### config.mk
export PLATFORM = asap7
export DESIGN_NAME = uart_rx
export DESIGN_NICKNAME = d
export VERILOG_FILES = /design/src/rtl/uart_rx.sv
export SDC_FILE = /design/constraint.sdc
export NUM_CORES = 1
export LEC_CHECK = 0
export ABC_CLOCK_PERIOD_IN_PS = 590
export BUFFER_PORTS_ARGS = -buffer_cell BUFx2_ASAP7_75t_R
export CAP_MARGIN = 25
export CORE_MARGIN = 2
export CORE_UTILIZATION = 60
export CORNER = WC
export DETAILED_ROUTE_END_ITERATION = 12
export GPL_TIMING_DRIVEN = 0
export MAX_ROUTING_LAYER = M5
export PLACE_DENSITY = 0.92
export SKIP_LAST_GASP = 1
export SLEW_MARGIN = 30
export SYNTH_ARGS = -nofsm -noshare
export SYNTH_HDL_FRONTEND = slang
export SYNTH_SLANG_ARGS = --single-unit
### constraint.sdc
# times in ps, capacitances in fF
create_clock -name rx_clk -period 590 [get_ports rx_clk]
set_input_delay 29.5 -clock rx_clk [delete_from_list [all_inputs] [get_ports rx_clk]]
set_output_delay 29.5 -clock rx_clk [all_outputs]
set_load 1 [all_outputs]
### src/rtl/uart_rx.sv
// UART receiver: 8 data bits, LSB first, one stop bit, mid-bit sampling at CLKS_PER_BIT rx_clk cycles per bit.
// Define UART_RX_PARITY_EN to expect an even-parity bit between the data and the stop bit.
module uart_rx #(
    parameter int unsigned CLKS_PER_BIT = 87
) (
    input  logic       rx_clk,
    input  logic       rx_rst,
    input  logic       rx_serial,
    output logic [7:0] rx_data_out,
    output logic       rx_data_valid,
    output logic       rx_frame_err,
    output logic       rx_parity_err
);

    localparam logic [7:0] BIT_LAST = 8'(CLKS_PER_BIT - 1);
    localparam logic [7:0] HALF_BIT = 8'((CLKS_PER_BIT - 1) / 2);

    typedef enum logic [2:0] {
        RX_IDLE       = 3'd0,
        RX_START_BIT  = 3'd1,
        RX_DATA_BIT   = 3'd2,
        RX_PARITY_BIT = 3'd3,
        RX_STOP_BIT   = 3'd4,
        RX_CLEANUP    = 3'd5,
        RX_WAIT_HIGH  = 3'd6
    } rx_state_t;

    rx_state_t  state, state_next;
    logic       rx_meta, rx_s;
    logic [7:0] cnt, cnt_next;
    logic [2:0] idx, idx_next;
    logic [7:0] shift, shift_next;
    logic [7:0] data_next;
    logic       valid_next, ferr_next;
    logic [1:0] flush;
    logic       armed, armed_next;
`ifdef UART_RX_PARITY_EN
    logic       par_bit, par_next;
    logic       perr_next;
`endif

    always_ff @(posedge rx_clk) begin
        if (rx_rst) begin
            state         <= RX_IDLE;
            rx_meta       <= 1'b1;
            rx_s          <= 1'b1;
            cnt           <= '0;
            idx           <= '0;
            shift         <= '0;
            rx_data_out   <= '0;
            rx_data_valid <= 1'b0;
            rx_frame_err  <= 1'b0;
            flush         <= '0;
            armed         <= 1'b0;
`ifdef UART_RX_PARITY_EN
            par_bit       <= 1'b0;
            rx_parity_err <= 1'b0;
`endif
        end else begin
            rx_meta       <= rx_serial;
            rx_s          <= rx_meta;
            state         <= state_next;
            cnt           <= cnt_next;
            idx           <= idx_next;
            shift         <= shift_next;
            rx_data_out   <= data_next;
            rx_data_valid <= valid_next;
            rx_frame_err  <= ferr_next;
            flush         <= {flush[0], 1'b1};
            armed         <= armed_next;
`ifdef UART_RX_PARITY_EN
            par_bit       <= par_next;
            rx_parity_err <= perr_next;
`endif
        end
    end

`ifndef UART_RX_PARITY_EN
    assign rx_parity_err = 1'b0;
`endif

    // After reset the line must be seen high (once the synchronizer has flushed its
    // reset value) before a start bit is accepted, so an interrupted frame's tail is ignored.
    assign armed_next = armed | (flush[1] & rx_s);

    always_comb begin
        state_next = state;
        cnt_next   = cnt;
        idx_next   = idx;
        shift_next = shift;
        data_next  = rx_data_out;
        valid_next = 1'b0;
        ferr_next  = 1'b0;
`ifdef UART_RX_PARITY_EN
        par_next   = par_bit;
        perr_next  = 1'b0;
`endif
        case (state)
            RX_IDLE: begin
                cnt_next = '0;
                idx_next = '0;
                if (!rx_s && armed) state_next = RX_START_BIT;
            end
            RX_START_BIT: begin
                if (cnt == HALF_BIT) begin
                    cnt_next   = '0;
                    state_next = rx_s ? RX_IDLE : RX_DATA_BIT;
                end else begin
                    cnt_next = cnt + 8'd1;
                end
            end
            RX_DATA_BIT: begin
                if (cnt == BIT_LAST) begin
                    cnt_next        = '0;
                    shift_next[idx] = rx_s;
                    if (idx == 3'd7) begin
                        idx_next = '0;
`ifdef UART_RX_PARITY_EN
                        state_next = RX_PARITY_BIT;
`else
                        state_next = RX_STOP_BIT;
`endif
                    end else begin
                        idx_next = idx + 3'd1;
                    end
                end else begin
                    cnt_next = cnt + 8'd1;
                end
            end
`ifdef UART_RX_PARITY_EN
            RX_PARITY_BIT: begin
                if (cnt == BIT_LAST) begin
                    cnt_next   = '0;
                    par_next   = rx_s;
                    state_next = RX_STOP_BIT;
                end else begin
                    cnt_next = cnt + 8'd1;
                end
            end
`endif
            RX_STOP_BIT: begin
                if (cnt == BIT_LAST) begin
                    cnt_next = '0;
                    if (rx_s) begin
                        data_next  = shift;
                        valid_next = 1'b1;
`ifdef UART_RX_PARITY_EN
                        perr_next  = ^{shift, par_bit};
`endif
                        state_next = RX_CLEANUP;
                    end else begin
                        ferr_next  = 1'b1;
                        state_next = RX_WAIT_HIGH;
                    end
                end else begin
                    cnt_next = cnt + 8'd1;
                end
            end
            RX_CLEANUP:   state_next = RX_IDLE;
            RX_WAIT_HIGH: if (rx_s) state_next = RX_IDLE;
            default:      state_next = RX_IDLE;
        endcase
    end

endmodule

Word-level counts from Yosys, hierarchy flattened

Cells that the tools add are included.

Bits in registers: 37
Bits of input ports: 3

Add/subtract/negate cells: 2
Order comparisons: 2
Equal/unequal tests: 13
Mux-type cells: 21
Bitwise operators: 4
Reduce and logical (&&, ||, !) cells: 12

Operators by type and width:

| kind                                                                         | count |
|---|---|
| 3-bit two-way mux                                                            | 8 |
| 8-bit case mux with 3 select lines                                           | 1 |
| 8-bit two-way mux                                                            | 2 |
| 3-bit case mux with 5 select lines                                           | 1 |
| 2-bit inequality test, second input constant                                 | 6 |
| 3-bit equality test, second input constant                                   | 3 |
| 8-bit by 1-bit adder with 8-bit output, second input constant                | 1 |
| 8-bit bitwise mux                                                            | 1 |
| 8-bit by 6-bit equality test with 1-bit output, second input constant        | 1 |
| 8-bit by 7-bit equality test with 1-bit output, second input constant        | 1 |
| 3-bit case mux with 2 select lines                                           | 1 |
| 6-bit AND reduction                                                          | 1 |
| 3-bit by 4-bit less-than comparator with 1-bit output, second input constant | 1 |
| 1-bit two-way mux                                                            | 4 |
| 2-bit two-way mux                                                            | 2 |
| 2-bit AND reduction                                                          | 2 |
| 3-bit by 1-bit adder with 3-bit output, second input constant                | 1 |
| 1-bit demux with 3-bit select                                                | 1 |
| 3-bit by 1-bit equality test with 1-bit output, second input constant        | 1 |
| 3-bit by 2-bit equality test with 1-bit output, second input constant        | 1 |
| 3-bit by 1-bit >= comparator with 1-bit output, second input constant        | 1 |
| 3-bit zero test                                                              | 1 |
| 3-bit AND reduction                                                          | 1 |
| 3-bit nonzero test                                                           | 1 |
| other kinds (8)                                                              | 10 |

Depth between registers and ports, before layout

Gate-level depths: netlist of run 1.

Depth after elaboration: 5
Depth in mapped cells: 8
Gate-level depth less buffers: 5

Worst setup path before layout of run 1

OpenSTA, ideal clock, no wires.

Path type: reg2reg
From: register cnt[0]
To: register rx_data_out[4]
Setup time: 27.3 ps
Arrival: 416.2 ps
Slack: 146.5 ps
Stages on the path, launching flop included: 9
Path through: DFFHQNx1 INVx1 OR4x2 OR5x1 BUFx6f BUFx12f NAND2x1 OA211x2 BUFx3

Cells in the longest elaborated chain, start to end: 2

RTL lines:

| element                                        | line | source |
|---|---|---|
| start, declared                                | 30   | `logic [7:0] cnt, cnt_next;` |
| start signal, assigned                         | 63   | `cnt <= cnt_next;` |
| 8-bit by 7-bit equality test with 1-bit output | 142  | `if (cnt == BIT_LAST) begin` |
| 3-bit AND reduction (no line)                  | n/a  |  |
| end signal, assigned                           | 66   | `rx_data_out <= data_next;` |
| end, declared                                  | 9    | `output logic [7:0] rx_data_out,` |

No other way between the ends.
A chain may end at the register's enable or synchronous reset.

Worst setup path in the final report of run 1

Same ends and word-level chain as after synthesis.

==> out/qor.csv, run 1 <==
metric;value;unit
status;completed;
crit start category;register;
DRT Pass-1 Iters;4;
area grow syn2layout;11.6;%
Die Height;10.8;microns
Routed Antenna Nets;0;
combinational share of power;14.2;%
num rows;24;
Clock Path Buffers;2;
synthesized flop and latch total;37;
synth warn;1;
CTS Buf Count;5;
H-Tree Depth;2;
die area;118;sq um
io pins;14;
Post-Syn Area;28.1;sq um
final hold violations;0;
Worst-Skew Late Latency;79;ps
via count;1843;
fin crit share;80.7;%
detailed placement HPWL;329;microns
fraction of registers with async set/reset;0;%
RSZ-0062 raised after global routing;false;
arrival time worst endpoint;534;ps
Core Area;43.7;sq um
Chip Width;10.8;microns
Unique masters post-synth;39;
ys flop type;DFFHQNx1;
CTS tree;built;
critical path class;reg -> reg;
critical-path maximum fanout;10;
clock share of power;33.0;%
Seq/Total Area, Yosys;38.4;%
PortBufs;12;
vias per cell;6.42;
Max VDD drop;1.22;mV
Flop pwr share;52.8;%
Core Util, Final;71.7;%
Antenna diodes;0;
Int Pwr;0.0863;mW
Switching Power;0.0286;mW
Avg Cell Area, Syn;0.130;sq um
Final Instance Area;31.4;sq um
Post-Route WL;457;microns
Worst Path Required;648;ps
Final Skew;9.30;ps
Worst Tran Pin Value;104;ps
setup_tns;0;ps
DR iter-0 viols;38;
CTS sink count;37;
fraction of layout cells with a size suffix above 1;39.3;%
remaining global-route overflow;0;
Final GP Congestion;0.532;
final setup fails;0;
number of remaining DRC errors;0;
pin count of the biggest net entering global routing;12;
first-pass GRT wire length;785;microns
most common cell after layout, fill and taps aside;DFFHQNx1;
Gate Count Post-Synth;217;
Lkg Pwr;466;nW
final slew viol count;0;
worst rel slew slack;67.6;%
CP endpoint kind;register;
initial core utilization;64.3;%
fin crit period;476;ps
pwr dens;3680;mW/mm^2
Final nets;241;
FF-to-FF setup slack;114;ps
Syn Nets;220;
total track usage;6.33;%
CTS root buf;BUFx2;
vias in the first global route;1700;
most frequent cells in the layout;37 x DFFHQNx1, 32 x BUFx2, 30 x INVx1, 17 x NAND2x1, 14 x OA211x2;
Net Sw Frac;24.8;%
Max Fclk;2.10;GHz
clock-pin slew on the worst setup and hold paths;55;ps
HP Class;in -> reg;
post-CTS sizing;0;
per-cell routed wire length;1.59;microns
Max Cap Violations;0;
Final Power;0.115;mW
placed cell area;30.4;sq um
per-stage QoR:
step	hold slack (ps)	cells	setup WS (ps)
2_1_floorplan	45.9	217	146
3_3_place_gp	67.9	277	132
3_5_place_dp	68.5	277	129
4_1_cts	4.39	287	115
5_1_grt	2.63	287	104
6_report	6.73	287	114
per-layer routing:
layer	global-route usage, %	wire length (microns)	up-vias
M7	-	0	-
M6	-	0	0
M5	1.26	12	0
M4	1.29	32	19
M3	9.79	228	104
M2	11.1	183	950
M1	-	-	770
Yosys cell counts (all sizes together), types with 5 or more instances:
| library cell | n | share of area [%] |
|---|---|---|
| OR3 | 5 | 1.7 |
| OR4 | 10 | 3.9 |
| NOR2 | 6 | 1.9 |
| AND4 | 6 | 2.2 |
| OA211 | 14 | 5.8 |
| AND2 | 5 | 1.6 |
| AND3 | 11 | 3.4 |
| DFFHQN | 37 | 38 |
| OR5 | 8 | 3.3 |
| NAND2 | 17 | 5.3 |
| OAI21 | 5 | 2.1 |
| BUF | 28 | 10 |
| INV | 33 | 5.4 |
state kept, by name, summed over array words and instances, names as in the netlist:
name,flops
flush,2
idx,3
cnt,8
rx_data_out,8
rx_frame_err,1
rx_data_valid,1
armed,1
shift,8
rx_meta,1
state,3
rx_s,1
area by class of cell:
| class | count | area [sq um] |
|---|---|---|
| fillers | 219 | 12.4 |
| multi-input cells | 118 | 12.9 |
| inverters | 33 | 1.53 |
| flip-flops and latches | 37 | 10.8 |
| repair buffers | 14 | 1.02 |
| well taps | 48 | 1.40 |
| plain buffers | 28 | 2.83 |
| clock buffers | 8 | 0.846 |
| tie cells | 1 | 0.0437 |
worst paths after layout:
| check | to | cells after the start | startpoint |
|---|---|---|---|
| max reg2reg | rx_data_out[4] | 8 | cnt[0] |
| min reg2reg | rx_s | 1 | rx_meta |
| min | rx_meta | 3 | rx_serial |
| max | rx_data_out[4] | 8 | cnt[0] |
power groups by stage:
stage | logic [mW] | registers [mW] | clock network (mW)
detailed placement | 0.0160 | 0.0634 | 0
finish | 0.0164 | 0.0609 | 0.0381
global placement | 0.0157 | 0.0634 | 0
floorplan | 0.0143 | 0.0633 | 0
CTS | 0.0163 | 0.0609 | 0.0384
global route | 0.0172 | 0.0609 | 0.0401
critical path: stages (launching register included):
cell      delay [ps]
DFFHQNx1         110
INVx1             22
OR4x2             86
OR5x1             82
BUFx6f            39
BUFx12f           32
NAND2x1           14
OA211x2           41
BUFx3             24
logic make-up after synthesis:
| family | after synthesis | synth area share [%] |
|---|---|---|
| and+or+nand+nor | 76 | 26.7 |
| adders and majority gates | 1 | 0.467 |
| DFF | 37 | 38.4 |
| other | 1 | 0.156 |
| buffers and inverters | 61 | 15.5 |
| xor gates and xnor gates | 5 | 2.85 |
| AOI/OAI and AO/OA | 36 | 16.0 |
timing repair:
action | CTS | global route
hold buffers | 2 | 0
setup buffers | 0 | 0
endpoints found under the hold margin | 3 | 0
Power figures use the tool's default switching activity.
==> inputs of run 2 (changes only) <==
--- a/config.mk
+++ b/config.mk
@@ -5,16 +5,16 @@
 export SDC_FILE = /design/constraint.sdc
 export NUM_CORES = 1
 export LEC_CHECK = 0
-export ABC_CLOCK_PERIOD_IN_PS = 590
+export ABC_CLOCK_PERIOD_IN_PS = 430
 export BUFFER_PORTS_ARGS = -buffer_cell BUFx2_ASAP7_75t_R
 export CAP_MARGIN = 25
 export CORE_MARGIN = 2
-export CORE_UTILIZATION = 60
+export CORE_UTILIZATION = 54
 export CORNER = WC
 export DETAILED_ROUTE_END_ITERATION = 12
 export GPL_TIMING_DRIVEN = 0
 export MAX_ROUTING_LAYER = M5
-export PLACE_DENSITY = 0.92
+export PLACE_DENSITY = 0.88
 export SKIP_LAST_GASP = 1
 export SLEW_MARGIN = 30
 export SYNTH_ARGS = -nofsm -noshare
==> constraint.sdc (replaced) <==
# times in ps, capacitances in fF
create_clock -name rx_clk -period 430 [get_ports rx_clk]
set_input_delay 21.5 -clock rx_clk [delete_from_list [all_inputs] [get_ports rx_clk]]
set_output_delay 21.5 -clock rx_clk [all_outputs]
set_load 1 [all_outputs]
==> out/qor.csv, run 2 (synthesized netlist as in run 1, its figures left out) <==
metric;value;unit
status;completed;
Final Skew;8.22;ps
vias in the first global route;1756;
setup_tns;0;ps
worst slack, placed;-25.3;ps
worst-case reg-to-reg path depth;6;
fraction of layout cells with a size suffix above 1;43.8;%
CTS tree;built;
register area;10.8;sq um
Final WS setup;0.432;ps
DR iter-0 viols;14;
initial core utilization;56.2;%
crit start category;register;
fin crit period;430;ps
r2r startpoint;cnt[7];
arrival time worst endpoint;507;ps
CTS Buf Count;5;
CTS root buf;BUFx2;
placed cell area;30.5;sq um
critical path class;reg -> reg;
area grow syn2layout;16.2;%
pwr dens;4560;mW/mm^2
RSZ-0062 raised after global routing;true;
hold path endpoint;state[2];
Max VDD drop;1.23;mV
Worst Path Required;507;ps
final slew viol count;0;
DR WL M4;46;microns
first-pass GRT wire length;803;microns
worst hold start;rx_rst;
Worst-Skew Late Latency;78;ps
placed cell count;281;
Max Fclk;2.33;GHz
Final GP Congestion;0.535;
most common cell after layout, fill and taps aside;BUFx2;
critical-path maximum fanout;6;
Die Height;11.2;microns
Final Instance Area;32.7;sq um
WHS;10.5;ps
fin crit share;99.9;%
Max Cap Violations;0;
vias per cell;6.30;
Core Area;50.0;sq um
Final Non-Filler Cells;303;
Core Util, Final;65.3;%
Chip Width;11.2;microns
r2r endpoint;shift[6];
Worst Tran Pin Value;103;ps
detailed placement HPWL;310;microns
via count;1909;
worst rel slew slack;67.9;%
Final nets;254;
WL M3;236;microns
die area;126;sq um
most frequent cells in the layout;46 x BUFx2, 37 x DFFHQNx1, 29 x INVx1, 15 x NAND2x1, 14 x OA211x2;
Final Power;0.149;mW
Lkg Pwr;488;nW
HP Class;in -> reg;
WHS Path Cells;4;
final setup fails;0;
CTS sink count;37;
remaining global-route overflow;0;
Multi-input gate area;13.2;sq um
Clock Path Buffers;2;
per-cell routed wire length;1.58;microns
total track usage;6.28;%
FF-to-FF setup slack;0.4;ps
DRT Pass-1 Iters;3;
Regs by FF count;cnt (8), rx_data_out (8), shift (8);
Antenna diodes;0;
pin count of the biggest net entering global routing;11;
H-Tree Depth;2;
final hold violations;0;
io pins;14;
number of remaining DRC errors;0;
num rows;26;
WL M2;185;microns
Post-Route WL;478;microns
PortBufs;12;
fill cell total of the finished layout;250;
clock-pin slew on the worst setup and hold paths;52;ps
CP endpoint kind;register;
Routed Antenna Nets;0;
## run 2: worst max path at each step
stage	to	startpoint	slack (ps)	depth (start not counted)
finish	shift[6]	cnt[7]	0.4	6
global route	shift[6]	cnt[7]	-7	6
CTS	shift[6]	state[1]	2	6
detailed placement	rx_data_out[4]	cnt[3]	-25	8
global placement	rx_data_out[4]	cnt[3]	-24	8
floorplan	rx_data_out[4]	cnt[3]	-8	8
## run 2: power breakdown
group          total [mW]  switching, mW  internal, mW
registers          0.0831       0.000934        0.0821
logic              0.0271         0.0135        0.0132
clock network      0.0386         0.0243        0.0144
total               0.149         0.0387         0.110
## run 2: critical path, stage by stage (launching register included)
cell and delay [ps]:
DFFHQNx1 89, INVx1 25, OR4x2 83, OR3x2 72, OR5x1 75, OA211x2 58
BUFx6f 27
## run 2: repair_timing
item,4_1_cts,5_1_grt
resized for setup,3,6
setup buffers,17,3
hold buffers,3,0
hold endpoints to repair,3,0
endpoints found under the setup margin,13,14
pin swaps,7,9
gates cloned,1,0
## run 2: routing by layer
| metal | global-route usage, % | vias to the layer above | share of wire (%) |
|---|---|---|---|
| M5 | 1.29 | 0 | 1.9 |
| M1 | - | 794 | - |
| M7 | - | - | 0 |
| M4 | 1.28 | 18 | 9.6 |
| M2 | 11.1 | 978 | 39 |
| M6 | - | 0 | 0 |
| M3 | 9.62 | 119 | 49 |
## run 2: final cells by class
cell class	count	share of cell area, %
plain buffers	20	6.83
clock buffers	7	1.70
inverters	33	4.73
multi-input cells	118	40.3
flip-flops and latches	37	33.0
well taps	52	4.64
tie cells	1	0.134
repair buffers	35	8.62
==> inputs of run 3 (changes only) <==
--- a/config.mk
+++ b/config.mk
@@ -11,6 +11,7 @@
 export CORE_MARGIN = 2
 export CORE_UTILIZATION = 54
 export CORNER = WC
+export CTS_BUF_LIST = BUFx16f_ASAP7_75t_R
 export DETAILED_ROUTE_END_ITERATION = 12
 export GPL_TIMING_DRIVEN = 0
 export MAX_ROUTING_LAYER = M5
==> out/qor.csv, run 3 (synthesized netlist as in run 1, its figures left out) <==
metric;value;unit
status;completed;
Worst-Skew Late Latency;55;ps
clock-pin slew on the worst setup and hold paths;14;ps
per-cell routed wire length;1.56;microns
critical path class;reg -> reg;
Core Util, Final;66.3;%
num rows;26;
Max Cap Violations;0;
crit start category;register;
DRT Pass-1 Iters;4;
CTS tree;built;
final hold violations;0;
H-Tree Depth;2;
crit-path cells;INVx2 -> OR4x2 -> OR3x2 -> OR5x1 -> OA211x2 -> BUFx6f;
hold buffers post-CTS;0;
detailed placement HPWL;310;microns
final slew viol count;0;
Routed Antenna Nets;0;
DR iter-0 viols;77;
Chip Width;11.2;microns
fin crit share;100;%
fin crit period;430;ps
io pins;14;
M4 usage;1.48;%
total track usage;6.12;%
arrival time worst endpoint;479;ps
Regs by FF count;cnt (8), rx_data_out (8), shift (8);
WP buf/inv;2;
CTS Buf Count;5;
vias per cell;6.44;
Post-Route WL;472;microns
HP Class;in -> reg;
CP endpoint kind;register;
Worst Path Required;480;ps
CTS sink count;37;
Final nets;254;
initial core utilization;56.2;%
worst rel slew slack;68.4;%
remaining global-route overflow;0;
kind of cell adding the most delay to the critical path;simple AND/OR/NAND/NOR gates;
critical-path maximum fanout;7;
Die Height;11.2;microns
grt peak-use layer;M2;
area grow syn2layout;18.1;%
slowest CP cell;OR4x2;
Final WS setup;0.206;ps
GRT M3 Usage;9.05;%
Final GP Congestion;0.535;
most frequent cells in the layout;37 x BUFx2, 37 x DFFHQNx1, 30 x INVx1, 17 x NAND2x1, 14 x OA211x2;
Antenna diodes;0;
Max Fclk;2.33;GHz
Clock Path Buffers;2;
RSZ-0062 raised after global routing;true;
fraction of layout cells with a size suffix above 1;42.2;%
CTS root buf;BUFx16f;
vias in the first global route;1678;
number of remaining DRC errors;0;
pwr dens;6120;mW/mm^2
Max VDD drop;2.05;mV
first-pass GRT wire length;770;microns
Largest stage delay, worst path;87;ps
PortBufs;12;
Core Area;50.0;sq um
die area;126;sq um
final setup fails;0;
Worst Tran Pin Value;101;ps
Lkg Pwr;509;nW
pin count of the biggest net entering global routing;18;
M2 usage;10.6;%
Final Skew;2.91;ps
via count;1950;
worst slack, placed;-25.3;ps
run 3: cell type report:
type	count	area [sq um]
plain buffers	27	2.61
clock buffers	5	1.60
well taps	52	1.52
tie cells	1	0.0437
repair buffers	28	2.07
clock inverters	2	0.102
multi-input cells	118	12.9
fillers	237	16.8
flip-flops and latches	37	10.8
inverters	33	1.55
run 3: layer usage:
| metal | routed length [microns] | up-vias | part of all wire, % |
|---|---|---|---|
| M1 | - | 795 | - |
| M2 | 179 | 1016 | 38 |
| M3 | 235 | 125 | 50 |
| M4 | 46 | 14 | 9.7 |
| M5 | 11 | 0 | 2.3 |
| M6 | 0 | 0 | 0 |
| M7 | 0 | - | 0 |
run 3: timing repair:
item,CTS,global route
gates resized for setup,2,1
setup buffers,8,8
hold endpoints to repair,0,0
setup endpoints to repair,13,4
pin swaps,3,6
run 3: stage by stage:
stage               cell area [sq um]  total power, mW  hold WS, ps  std cells  TNS (ps)
floorplan                        28.1            0.106         37.9        217     -8.26
global placement                 30.5            0.109         62.8        281     -64.4
detailed placement               30.5            0.109         63.0        281     -88.0
CTS                              32.6            0.204         3.05        295         0
global route                     33.2            0.208         2.35        303     -8.16
finish                           33.2            0.203         3.32        303         0
run 3: final timing paths:
check	startpoint	end	slack, ps	depth (start not counted)
setup / recovery	cnt[3]	shift[6]	0.2	6
hold / removal	rx_serial	rx_meta	3	2
setup reg to reg	cnt[3]	shift[6]	0.2	6
hold reg to reg	rx_meta	rx_s	68	1
run 3: power by group:
part	leakage [nW]	internal, mW	switching, mW
Combinational	377	0.0109	0.0127
Sequential	95.6	0.0837	0.000933
Clock	36.4	0.0633	0.0311
Total	509	0.158	0.0448
